<file path="config.mk">
export PLATFORM = ihp-sg13g2
export DESIGN_NAME = gbe_rx_frame_buf
export DESIGN_NICKNAME = d
export VERILOG_FILES = /design/src/rtl/gbe_rx_frame_buf.sv
export SDC_FILE = /design/constraint.sdc
export NUM_CORES = 1
export LEC_CHECK = 0
export BUFFER_PORTS_ARGS = -buffer_cell sg13g2_buf_2
export CORE_MARGIN = 20
export CORE_UTILIZATION = 54
export CTS_BUF_LIST = sg13g2_buf_8
export CTS_CLUSTER_SIZE = 6
export DETAILED_ROUTE_END_ITERATION = 10
export PLACE_DENSITY_LB_ADDON = 0.12
export RECOVER_POWER = 100
export SYNTH_ARGS = -nofsm -noshare
export SYNTH_HDL_FRONTEND = slang
export SYNTH_SLANG_ARGS = --single-unit
</file>
<file path="constraint.sdc">
create_clock -name clk -period 4.8 [get_ports clk]
set_input_delay 1.44 -clock clk [delete_from_list [all_inputs] [get_ports clk]]
set_output_delay 1.44 -clock clk [all_outputs]
set_load 0.005 [all_outputs]
</file>
<file path="src/rtl/gbe_rx_frame_buf.sv">
// GbE RX single-frame buffer controller: MAC byte stream -> 2048x8 SP RAM.
// Optional statistics counters are built when RXBUF_STATS_EN is defined.
module gbe_rx_frame_buf #(
    parameter int ADDR_W  = 11,
    parameter int MIN_LEN = 14
) (
    input  logic              clk,
    input  logic              reset,
    input  logic [7:0]        rx_data,
    input  logic              rx_valid,
    input  logic              rx_sof,
    input  logic              rx_eof,
    input  logic              rx_err,
    output logic              frm_ready,
    output logic [ADDR_W:0]   frm_len,
    input  logic              rd_req,
    input  logic [ADDR_W-1:0] rd_addr,
    output logic [7:0]        rd_data,
    output logic              rd_valid,
    input  logic              frm_release,
    output logic              drop_pulse,
    output logic              ram_ce,
    output logic              ram_oce,
    output logic              ram_wre,
    output logic [ADDR_W-1:0] ram_ad,
    output logic [7:0]        ram_din,
    input  logic [7:0]        ram_dout,
    output logic [15:0]       stat_ok_cnt,
    output logic [15:0]       stat_drop_cnt
);

    typedef enum logic [1:0] {IDLE, RECV, DISCARD, HOLD} state_t;

    localparam logic [ADDR_W:0] DEPTH = {1'b1, {ADDR_W{1'b0}}};
    localparam logic [ADDR_W:0] MIN_L = (ADDR_W+1)'(MIN_LEN);
    localparam logic [ADDR_W:0] ONE   = (ADDR_W+1)'(1);

    state_t            state, state_n;
    logic [ADDR_W:0]   wr_ptr, wr_ptr_n;
    logic [ADDR_W:0]   len_n, eof_len;
    logic              ready_n, drop_n;
    logic              skip, skip_n;
    logic              we, rd_en, eof_chk;
    logic [ADDR_W-1:0] wad;

    assign rd_en = rd_req && (state == HOLD);

    // Next-state, write control and end-of-frame acceptance
    always_comb begin
        state_n  = state;
        wr_ptr_n = wr_ptr;
        len_n    = frm_len;
        ready_n  = frm_ready;
        drop_n   = 1'b0;
        skip_n   = skip;
        we       = 1'b0;
        wad      = '0;
        eof_chk  = 1'b0;
        eof_len  = wr_ptr + ONE;
        unique case (state)
            IDLE, DISCARD: begin
                if (rx_valid && rx_sof) begin
                    we       = 1'b1;
                    wr_ptr_n = ONE;
                    state_n  = RECV;
                    eof_chk  = rx_eof;
                    eof_len  = ONE;
                end else if (state == DISCARD && rx_valid && rx_eof) begin
                    state_n = IDLE;
                end
            end
            RECV: begin
                if (rx_valid) begin
                    if (rx_sof) begin
                        // restart: the partial frame is abandoned
                        drop_n   = 1'b1;
                        we       = 1'b1;
                        wr_ptr_n = ONE;
                        eof_chk  = rx_eof;
                        eof_len  = ONE;
                    end else if (wr_ptr == DEPTH) begin
                        drop_n  = 1'b1;
                        state_n = rx_eof ? IDLE : DISCARD;
                    end else begin
                        we       = 1'b1;
                        wad      = wr_ptr[ADDR_W-1:0];
                        wr_ptr_n = wr_ptr + ONE;
                        eof_chk  = rx_eof;
                    end
                end
            end
            HOLD: begin
                // frames arriving while held are skipped, RAM is untouched
                if (rx_valid && rx_sof) begin
                    drop_n = 1'b1;
                    skip_n = !rx_eof;
                end else if (rx_valid && rx_eof) begin
                    skip_n = 1'b0;
                end
                if (frm_release) begin
                    ready_n = 1'b0;
                    state_n = skip_n ? DISCARD : IDLE;
                    skip_n  = 1'b0;
                end
            end
            default: state_n = IDLE;
        endcase
        if (eof_chk) begin
            if (rx_err || eof_len < MIN_L) begin
                drop_n  = 1'b1;
                state_n = IDLE;
            end else begin
                ready_n = 1'b1;
                len_n   = eof_len;
                state_n = HOLD;
            end
        end
    end

    // State and output registers
    always_ff @(posedge clk or posedge reset) begin
        if (reset) begin
            state      <= IDLE;
            wr_ptr     <= '0;
            frm_len    <= '0;
            frm_ready  <= 1'b0;
            drop_pulse <= 1'b0;
            skip       <= 1'b0;
            rd_valid   <= 1'b0;
        end else begin
            state      <= state_n;
            wr_ptr     <= wr_ptr_n;
            frm_len    <= len_n;
            frm_ready  <= ready_n;
            drop_pulse <= drop_n;
            skip       <= skip_n;
            rd_valid   <= rd_en;
        end
    end

    // RAM port: writes only while receiving, reads only while holding
    assign ram_ce  = ~reset & (we | rd_en);
    assign ram_wre = ~reset & we;
    assign ram_oce = 1'b1;
    assign ram_ad  = we ? wad : rd_addr;
    assign ram_din = rx_data;
    assign rd_data = ram_dout;

`ifdef RXBUF_STATS_EN
    logic [15:0] ok_cnt, drop_cnt;

    // Saturating good-frame and drop counters
    always_ff @(posedge clk or posedge reset) begin
        if (reset) begin
            ok_cnt   <= '0;
            drop_cnt <= '0;
        end else begin
            if (ready_n && !frm_ready && ok_cnt != 16'hFFFF)
                ok_cnt <= ok_cnt + 16'd1;
            if (drop_n && drop_cnt != 16'hFFFF)
                drop_cnt <= drop_cnt + 16'd1;
        end
    end

    assign stat_ok_cnt   = ok_cnt;
    assign stat_drop_cnt = drop_cnt;
`else
    assign stat_ok_cnt   = '0;
    assign stat_drop_cnt = '0;
`endif

endmodule

</file>
==> flow_summary.json, run 1 <==
{
  "arrival_ns": 2.54,
  "cpLargestDelayFamily": "buffers and inverters",
  "ys.flop_type": "dfrbpq_1",
  "wl_metal4_um": 187,
  "final_nets": 356,
  "p_sw_share_pct": 24.44,
  "port_buffers": 46,
  "clock-root-buffer": "buf_8",
  "internal_power_uw": 565.8,
  "p_sw_uw": 183.0,
  "worst_pin_slew_ns": 0.2922,
  "wl_metal3_um": 3493,
  "ctsHtreeMaxLevel": 3,
  "cts-resized-gates": 0,
  "yosysWarningCount": 1,
  "synthToLayoutAreaGrowth_pct": 8.408,
  "synthMostInstantiatedCell": "buf_1",
  "power.density_mw_per_mm2": 179.9,
  "worstPathCellList": "buf_1 -> inv_1 -> nand3b_1 -> nor2_1 -> buf_1 -> a22oi_1 -> inv_1 -> buf_1",
  "p_comb_share_pct": 19.7,
  "io_pins": 112,
  "maxCapViolations": 0,
  "cp_max_fo": 8,
  "setup_tns_ns": 0,
  "worst_clock_skew_ns": 0.002252,
  "synth_top_area_share_pct": 38.27,
  "holdBufCountCts": 0,
  "cellLeakagePower_nw": 171.1,
  "vias": 1800,
  "setup_viol": 0,
  "synth_top_cell_by_area": "dfrbpq_1",
  "antenna_left": 0,
  "holdWs_ns": 0.2955,
  "diodes": 0,
  "antenna_found_initial": 0,
  "critPathRequiredTime_ns": 3.36,
  "avgViaCountPerCell": 5.607,
  "drv_fanout": 0,
  "tap_cells": 0,
  "drive_gt1_share_pct": 8.100,
  "clk_latency_ns": 0.17,
  "drcViolationCount": 0,
  "drt-metal2-wl_um": 4030,
  "syn_inst": 280,
  "synth_commonest_cells": "buf_1 (55), o21ai_1 (32), dfrbpq_1 (30)",
  "ys_seq_elements": 30,
  "cts_tree": "done",
  "drt_pass1_iterations": 4,
  "maxSlewHeadroom_pct": 88.35,
  "numClockSinks": 30,
  "ys_top_cells_by_area": "dfrbpq_1 (38%), buf_1 (10%), o21ai_1 (7.6%)",
  "start_kind": "input port",
  "critical_path.max_stage_delay_ns": 0.30,
  "grt_usage_pct": 7.100,
  "critPathSlowestCell": "nor2_1",
  "grt_pass1_wl_um": 12020,
  "grt_setup_unrepaired": "false",
  "final_hold_viol_count": 0,
  "gp_congestion": 0.5583,
  "grt_start_max_net_pins": 9,
  "core_sq_mm": 0.006668,
  "hold_path.class": "reg2reg",
  "cts_buffers": 9,
  "crit_buf_inv": 5,
  "endpoint_kind": "primary output",
  "yosysUniqueCellTypes": 33,
  "dieArea_sq_mm": 0.01546,
  "max_clock_freq_mhz": 251.0,
  "overflow": 0,
  "dr.first_iter.drc_count": 130,
  "wl_um": 7711,
  "cts_setup_buffers": 0,
  "yosysSeqAreaShare_pct": 38.27,
  "post-route-period-util_pct": 83.00,
  "hpwl_um": 6246,
  "clockBufferDepth": 2,
  "status": "completed",
  "wl_per_cell_um": 24.02,
  "initial_core_util_pct": 57.61,
  "pwr-share-seq_pct": 52.2,
  "grt_pass1_vias": 1797,
  "layout_min_cycle_time_ns": 3.984,
  "path_class": "in2out",
  "die_x_um": 124.3,
  "syn_area_per_cell_sq_um": 13.72,
  "syn_area_sq_mm": 0.003841,
  "clockPowerShare_pct": 28.2,
  "path_clk_slew_ns": 0.03,
  "p_total_uw": 749.1,
  "drv_slew": 0,
  "die_h_um": 124.3,
  "cp_common_cell": "buf_1",
  "ir_drop_mv": 1.505,
  "row_count": 21
}
[power by group through the flow]
stage / logic (mW) / clock network [mW] / registers [mW]
4_1_cts: 0.151 / 0.215 / 0.390
2_1_floorplan: 0.121 / 0 / 0.385
3_3_place_gp: 0.149 / 0 / 0.393
6_report: 0.147 / 0.211 / 0.391
5_1_grt: 0.167 / 0.226 / 0.393
3_5_place_dp: 0.151 / 0 / 0.393
[kinds of logic (layout without fill, tap and decap cells)]
family / after synthesis / count (layout) / synth area share, %
XOR/XNOR: 8 / 8 / 3.024
AO/OA/AOI/OAI: 66 / 66 / 16.95
buffers and inverters: 84 / 94 / 18.76
flip-flops: 30 / 30 / 38.27
other: 2 / 33 / 0.3779
AND/OR/NAND/NOR: 83 / 83 / 19.32
multiplexers: 7 / 7 / 3.307
[worst reg2reg max path, stage delays in order (launching register included)]
cell and delay [ns]:
dfrbpq_1 0.23, nor4_1 0.19, nor2b_2 0.19, a21oi_1 0.11
o21ai_1 0.21, buf_1 0.18, or4_1 0.24, buf_1 0.23
mux2_1 0.21
[area by class of cell]
cell class | count | area, sq um
clock buffers | 9 | 212.3
clock inverters | 2 | 10.89
fillers | 396 | 2504
inverters | 20 | 110.7
multi-input cells | 164 | 1637
flip-flops and latches | 30 | 1470
tie cells | 33 | 239.5
repair buffers | 63 | 484.4
[layout by cell type (no fill, tap or decap)]
master,netlist,final
and2_1,2,2
buf_1,55,48
inv_2,1,1
a21oi_1,13,13
or4_1,2,2
dfrbpq_1,30,30
or2_1,7,7
nor4_1,2,2
nand2_1,18,18
tielo,1,32
a21o_1,6,6
nor2b_1,4,4
a221oi_1,1,1
nor3_1,3,3
xor2_1,3,3
o21ai_1,32,32
and4_1,3,3
nand4_1,2,2
a22oi_1,14,14
nand3_1,8,8
mux2_1,7,7
nand3b_1,2,2
buf_2,1,15
tiehi,1,1
nand2b_1,7,7
nor2b_2,1,1
xnor2_1,5,5
nor2_1,19,19
buf_8,6,9
and3_1,3,3
inv_1,19,21
[metrics by stage]
stage | setup WS, ns | utilization, % | instance area, sq um | cells
3_5_place_dp | 0.8361 | 59.95 | 3997 | 310
4_1_cts | 0.8323 | 63.29 | 4220 | 321
6_report | 0.8161 | 62.45 | 4164 | 321
3_3_place_gp | 0.8774 | 59.95 | 3997 | 310
2_1_floorplan | 1.299 | - | 4066 | 311
5_1_grt | 0.6597 | 62.45 | 4164 | 321
[flip-flops by register name, indices dropped and copies added (netlist names)]
signal / count
frm_len: 12
wr_ptr: 12
state: 2
drop_pulse: 1
frm_ready: 1
rd_valid: 1
skip: 1
[final timing paths]
kind | end | slack (ns) | depth (start not counted) | startpoint
setup / recovery | ram_ad[4] | 0.82 | 8 | rx_sof
hold / removal | frm_len[11] | 0.30 | 2 | frm_len[11]
setup reg to reg | frm_len[1] | 2.89 | 8 | wr_ptr[5]
hold reg to reg | frm_len[11] | 0.30 | 2 | frm_len[11]
max in group asynchronous | wr_ptr[1] | 2.47 | 5 | reset
min in group asynchronous | frm_len[11] | 1.57 | 2 | reset
[routing by layer]
layer,vias to the layer above,track usage [%],share of wire (%)
Metal5,-,0,0
Metal1,962,-,-
Metal2,802,17.88,52
Metal3,36,11.17,45
Metal4,0,0.2117,2.4
No activity file was read; power rests on OpenSTA's default activity.
==> inputs of run 2 (changes only) <==
CORE_UTILIZATION = 45   (was 54)
clock period = 3.65 ns   (was 4.8 ns; I/O delays follow)
==> run 2 against run 1 <==
Against the previous run: wire length is 5.3% higher; cell count is 0.31% higher; first-iteration DRC count fell by 23%; non-clock buffer count is 1 higher; highest routed layer unchanged; clock power is 32% higher; total power increased by 32%.
==> flow_summary.json, run 2 (same netlist as run 1, synthesis figures left out) <==
{
  "final_cells": 322,
  "hold_path.class": "reg2reg",
  "cts-resized-gates": 0,
  "crit_start": "rx_valid",
  "cp_max_fo": 8,
  "diodes": 0,
  "drv_fanout": 0,
  "dieArea_sq_mm": 0.01753,
  "holdBufCountCts": 0,
  "worst_pin_slew_ns": 0.3694,
  "maxSlewHeadroom_pct": 85.27,
  "status": "completed",
  "endpoint_kind": "primary output",
  "place_inst": 311,
  "critPathRequiredTime_ns": 2.55,
  "clock-root-buffer": "buf_8",
  "post-route-period-util_pct": 86.31,
  "dr.first_iter.drc_count": 100,
  "port_buffers": 46,
  "placed_area_sq_mm": 0.004004,
  "min_from": "frm_len[11]",
  "start_kind": "input port",
  "clockBufferDepth": 2,
  "grt_pass1_wl_um": 12590,
  "antenna_found_initial": 0,
  "layout_common_cells": "buf_1 (49), o21ai_1 (32), tielo (32)",
  "cts_tree": "done",
  "max_clock_freq_mhz": 317.4,
  "setup_viol": 0,
  "numClockSinks": 30,
  "hpwl_um": 6569,
  "setup_tns_ns": 0,
  "ctsHtreeMaxLevel": 3,
  "vias": 1801,
  "initial_core_util_pct": 47.94,
  "synthToLayoutAreaGrowth_pct": 8.597,
  "p_total_uw": 991.5,
  "row_count": 23,
  "worst_clock_skew_ns": 0.002926,
  "power.density_mw_per_mm2": 237.7,
  "cts_buffers": 9,
  "core_sq_mm": 0.008012,
  "die_h_um": 132.4,
  "io_pins": 112,
  "gp_congestion": 0.5170,
  "overflow": 0,
  "drv_slew": 0,
  "final_nets": 357,
  "clk_latency_ns": 0.17,
  "path_class": "in2out",
  "antenna_left": 0,
  "final_common_cell": "buf_1",
  "cellLeakagePower_nw": 252.7,
  "rr_startpoint": "wr_ptr[5]",
  "final_hold_viol_count": 0,
  "grt_usage_pct": 6.640,
  "tap_cells": 0,
  "drcViolationCount": 0,
  "design_area_sq_mm": 0.004171,
  "holdWs_ns": 0.2938,
  "wl_per_cell_um": 25.22,
  "wl_um": 8121,
  "maxCapViolations": 0,
  "reg2reg_depth": 8,
  "drt_pass1_iterations": 4,
  "whs_path_depth": 2,
  "die_x_um": 132.4,
  "path_clk_slew_ns": 0.02,
  "drive_gt1_share_pct": 8.075,
  "layout_min_cycle_time_ns": 3.150,
  "grt_setup_unrepaired": "false",
  "grt_start_max_net_pins": 9,
  "largest_registers": "frm_len x12, wr_ptr x12, state x2",
  "ir_drop_mv": 1.678,
  "grt_pass1_vias": 1869,
  "cts_setup_buffers": 0,
  "avgViaCountPerCell": 5.593,
  "arrival_ns": 2.06
}
==> run 2: cell count changes in the layout (fill, tap and decap cells not counted) <==
cell	delta
buf_1	+1
==> run 2: per-layer routing <==
layer	wire length [um]	track usage (%)	up-vias
Metal1	-	-	964
Metal2	4567	17.36	818
Metal3	3457	10.12	19
Metal4	96	0	0
Metal5	0	0	-
==> run 2: final cells by class <==
type | count | area [sq um]
repair buffers | 64 | 491.7
inverters | 20 | 110.7
clock inverters | 2 | 10.89
fillers | 503 | 3841
multi-input cells | 164 | 1637
tie cells | 33 | 239.5
flip-flops and latches | 30 | 1470
clock buffers | 9 | 212.3
==> run 2: critical path: stages <==
cell,delay [ns]
buf_1,0.11
inv_1,0.14
nor2_1,0.09
o21ai_1,0.20
buf_1,0.19
a22oi_1,0.12
inv_1,0.05
buf_1,0.07
==> run 2: final timing paths <==
path | endpoint | slack [ns]
hold / removal | frm_len[11] | 0.29
setup reg to reg | frm_len[4] | 1.55
setup / recovery | ram_ad[5] | 0.50
min in group asynchronous | frm_len[11] | 1.23
max in group asynchronous | wr_ptr[9] | 1.85
hold reg to reg | frm_len[11] | 0.29
==> run 2: where the power goes <==
group / internal [mW] / switching, mW / total [mW]
clock network: 0.182 / 0.0968 / 0.279
logic: 0.0763 / 0.127 / 0.204
registers: 0.487 / 0.0221 / 0.509
==> run 2: metrics by stage <==
step	util, %	worst slack [ns]
finish	52.06	0.4997
global route	52.06	0.3777
CTS	52.76	0.5504
detailed placement	49.98	0.5556
global placement	49.98	0.5599
floorplan	-	0.8385
==> inputs of run 3 (changes only) <==
ABC_AREA = 1   (was unset)
==> run 3 against run 2 <==
Against the previous run: flip-flop and latch count is the same; via count increased by 1.1%; critical path depth up 3; cell count rose by 9.9%; largest power group unchanged.
==> flow_summary.json, run 3 <==
{
  "initial_core_util_pct": 47.23,
  "drt_pass1_iterations": 4,
  "cts_buffers": 9,
  "final_hold_viol_count": 0,
  "worst_clock_skew_ns": 0.002373,
  "critPathSlowestCell": "nor2_1",
  "clk_latency_ns": 0.17,
  "antenna_found_initial": 0,
  "cp_max_fo": 6,
  "worst_pin_slew_ns": 0.3855,
  "clockBufferDepth": 2,
  "setup_tns_ns": 0,
  "final_core_util_pct": 52.84,
  "layout_min_cycle_time_ns": 3.218,
  "rr_startpoint": "state[0]",
  "yosysWarningCount": 1,
  "die_x_um": 131.0,
  "final_nets": 389,
  "wl_um": 7433,
  "largest_registers": "frm_len x12, wr_ptr x12, state x2",
  "overflow": 0,
  "yosysUniqueCellTypes": 29,
  "top_usage_layer": "Metal2",
  "drcViolationCount": 0,
  "cts_setup_buffers": 0,
  "path_clk_slew_ns": 0.02,
  "grt_usage_pct": 6.082,
  "ctsHtreeMaxLevel": 3,
  "avgViaCountPerCell": 5.141,
  "tap_cells": 0,
  "critical_path.max_stage_delay_ns": 0.18,
  "critPathRequiredTime_ns": 2.55,
  "yosysSeqAreaShare_pct": 39.45,
  "maxCapViolations": 0,
  "cts_tree": "done",
  "synthToLayoutAreaGrowth_pct": 11.89,
  "synthMostInstantiatedCell": "nand2_1",
  "drv_slew": 0,
  "syn_area_per_cell_sq_um": 12.09,
  "post-route-period-util_pct": 88.18,
  "gp_congestion": 0.5273,
  "clock-root-buffer": "buf_8",
  "synth_commonest_cells": "nand2_1 (74), buf_1 (53), inv_1 (40)",
  "setup_viol": 0,
  "holdBufCountCts": 0,
  "port_buffers": 46,
  "syn_area_sq_mm": 0.003725,
  "grt_use_metal3_pct": 9.635,
  "ir_drop_mv": 2.552,
  "ys_top_cells_by_area": "dfrbpq_1 (39%), nand2_1 (14%), buf_1 (10%)",
  "final_common_cell": "nand2_1",
  "dr.first_iter.drc_count": 62,
  "hold_path.class": "reg2reg",
  "grt_start_max_net_pins": 9,
  "start_kind": "input port",
  "hpwl_um": 6175,
  "power.density_mw_per_mm2": 226.0,
  "arrival_ns": 2.12,
  "path_class": "in2out",
  "cellLeakagePower_nw": 241.3,
  "drive_gt1_share_pct": 11.02,
  "row_count": 23,
  "io_pins": 112,
  "endpoint": "ram_ad[0]",
  "status": "completed",
  "vias": 1820,
  "ys.flop_type": "dfrbpq_1",
  "die_h_um": 131.0,
  "endpoint_kind": "primary output",
  "metal2_usage_pct": 15.40,
  "antenna_left": 0,
  "diodes": 0,
  "layout_common_cells": "nand2_1 (76), inv_1 (43), buf_1 (41)",
  "grt_setup_unrepaired": "false",
  "maxSlewHeadroom_pct": 84.63,
  "p_total_uw": 942.0,
  "drv_fanout": 0,
  "synth_top_area_share_pct": 39.45,
  "worstPathCellList": "buf_1 -> nand2_1 -> inv_1 -> nand2_1 -> nand2_1 -> inv_1 -> nor2_1 -> inv_1 -> nor2_1 -> a21o_1 -> buf_1",
  "dieArea_sq_mm": 0.01716,
  "grt_pass1_wl_um": 11520,
  "cts-resized-gates": 0,
  "grtUsagemetal4_pct": 0.02725,
  "numClockSinks": 30,
  "max_clock_freq_mhz": 310.7,
  "ys_seq_elements": 30,
  "synth_top_cell_by_area": "dfrbpq_1",
  "crit_start": "rx_sof",
  "wl_per_cell_um": 21.00,
  "grt_pass1_vias": 1809,
  "rrSetupSlack_ns": 1.56,
  "fillCellCount": 499,
  "timing.rr.end": "frm_len[2]",
  "syn_inst": 308,
  "reg2reg_depth": 16,
  "core_sq_mm": 0.007887
}
-- run 3: cell count changes after synthesis, sizes merged, moves of 7 or more --
cell   previous run  this run
a21oi            13         6
a22oi            14         1
buf              64        56
inv              20        42
mux2              7         0
nand2            18        82
nand3             8        17
nand4             2        16
o21ai            32        25
or2               7         0
-- run 3: worst min path at each step --
stage,start,to,cells past startpoint
6_report,frm_len[11],frm_len[11],2
5_1_grt,frm_len[7],frm_len[7],2
4_1_cts,frm_len[7],frm_len[7],2
3_3_place_gp,frm_len[2],frm_len[2],2
3_5_place_dp,frm_len[7],frm_len[7],2
2_1_floorplan,frm_len[5],frm_len[5],2
-- run 3: cells by family (layout without fill, tap and decap cells) --
kind of cell,count (synthesis),count (layout),share of synthesized area [%]
buffers and inverters,98,113,18.66
AND/OR/NAND/NOR,141,141,31.61
flip-flops,30,30,39.45
AO/OA/AOI/OAI,34,34,8.718
XOR/XNOR,3,3,1.169
other,2,33,0.3897
-- run 3: critical path, delay by kind of cell --
| kind | cells | cell delay [ns] |
|---|---|---|
| buffers and inverters | 5 | 0.43 |
| AND/OR/NAND/NOR | 5 | 0.52 |
| AO/OA/AOI/OAI | 1 | 0.09 |
-- run 3: through the flow --
step	instances	cell area, sq um	hold WS (ns)	setup WS (ns)
2_1_floorplan	339	3950	0.2721	0.6838
3_3_place_gp	343	4006	0.2764	0.5222
3_5_place_dp	343	4006	0.2788	0.4587
4_1_cts	354	4229	0.2869	0.4476
5_1_grt	354	4168	0.2900	0.3082
6_report	354	4168	0.2800	0.4315
-- run 3: final cells by class --
type / count / area [sq um] / share of cell area (%)
clock buffers: 9 / 212.3 / 5.094
clock inverters: 2 / 10.89 / 0.2612
inverters: 42 / 230.4 / 5.529
multi-input cells: 178 / 1535 / 36.83
flip-flops and latches: 30 / 1470 / 35.26
tie cells: 33 / 239.5 / 5.747
repair buffers: 60 / 469.9 / 11.28
-- run 3: power breakdown --
group	internal (mW)	switching, mW
clock network	0.182	0.0947
registers	0.498	0.0190
logic	0.0569	0.0918
total	0.736	0.205
-- run 3: routing by layer --
metal	up-vias	wire length, um
Metal1	1010	-
Metal5	-	0
Metal4	0	94
Metal3	18	3283
Metal2	792	4055
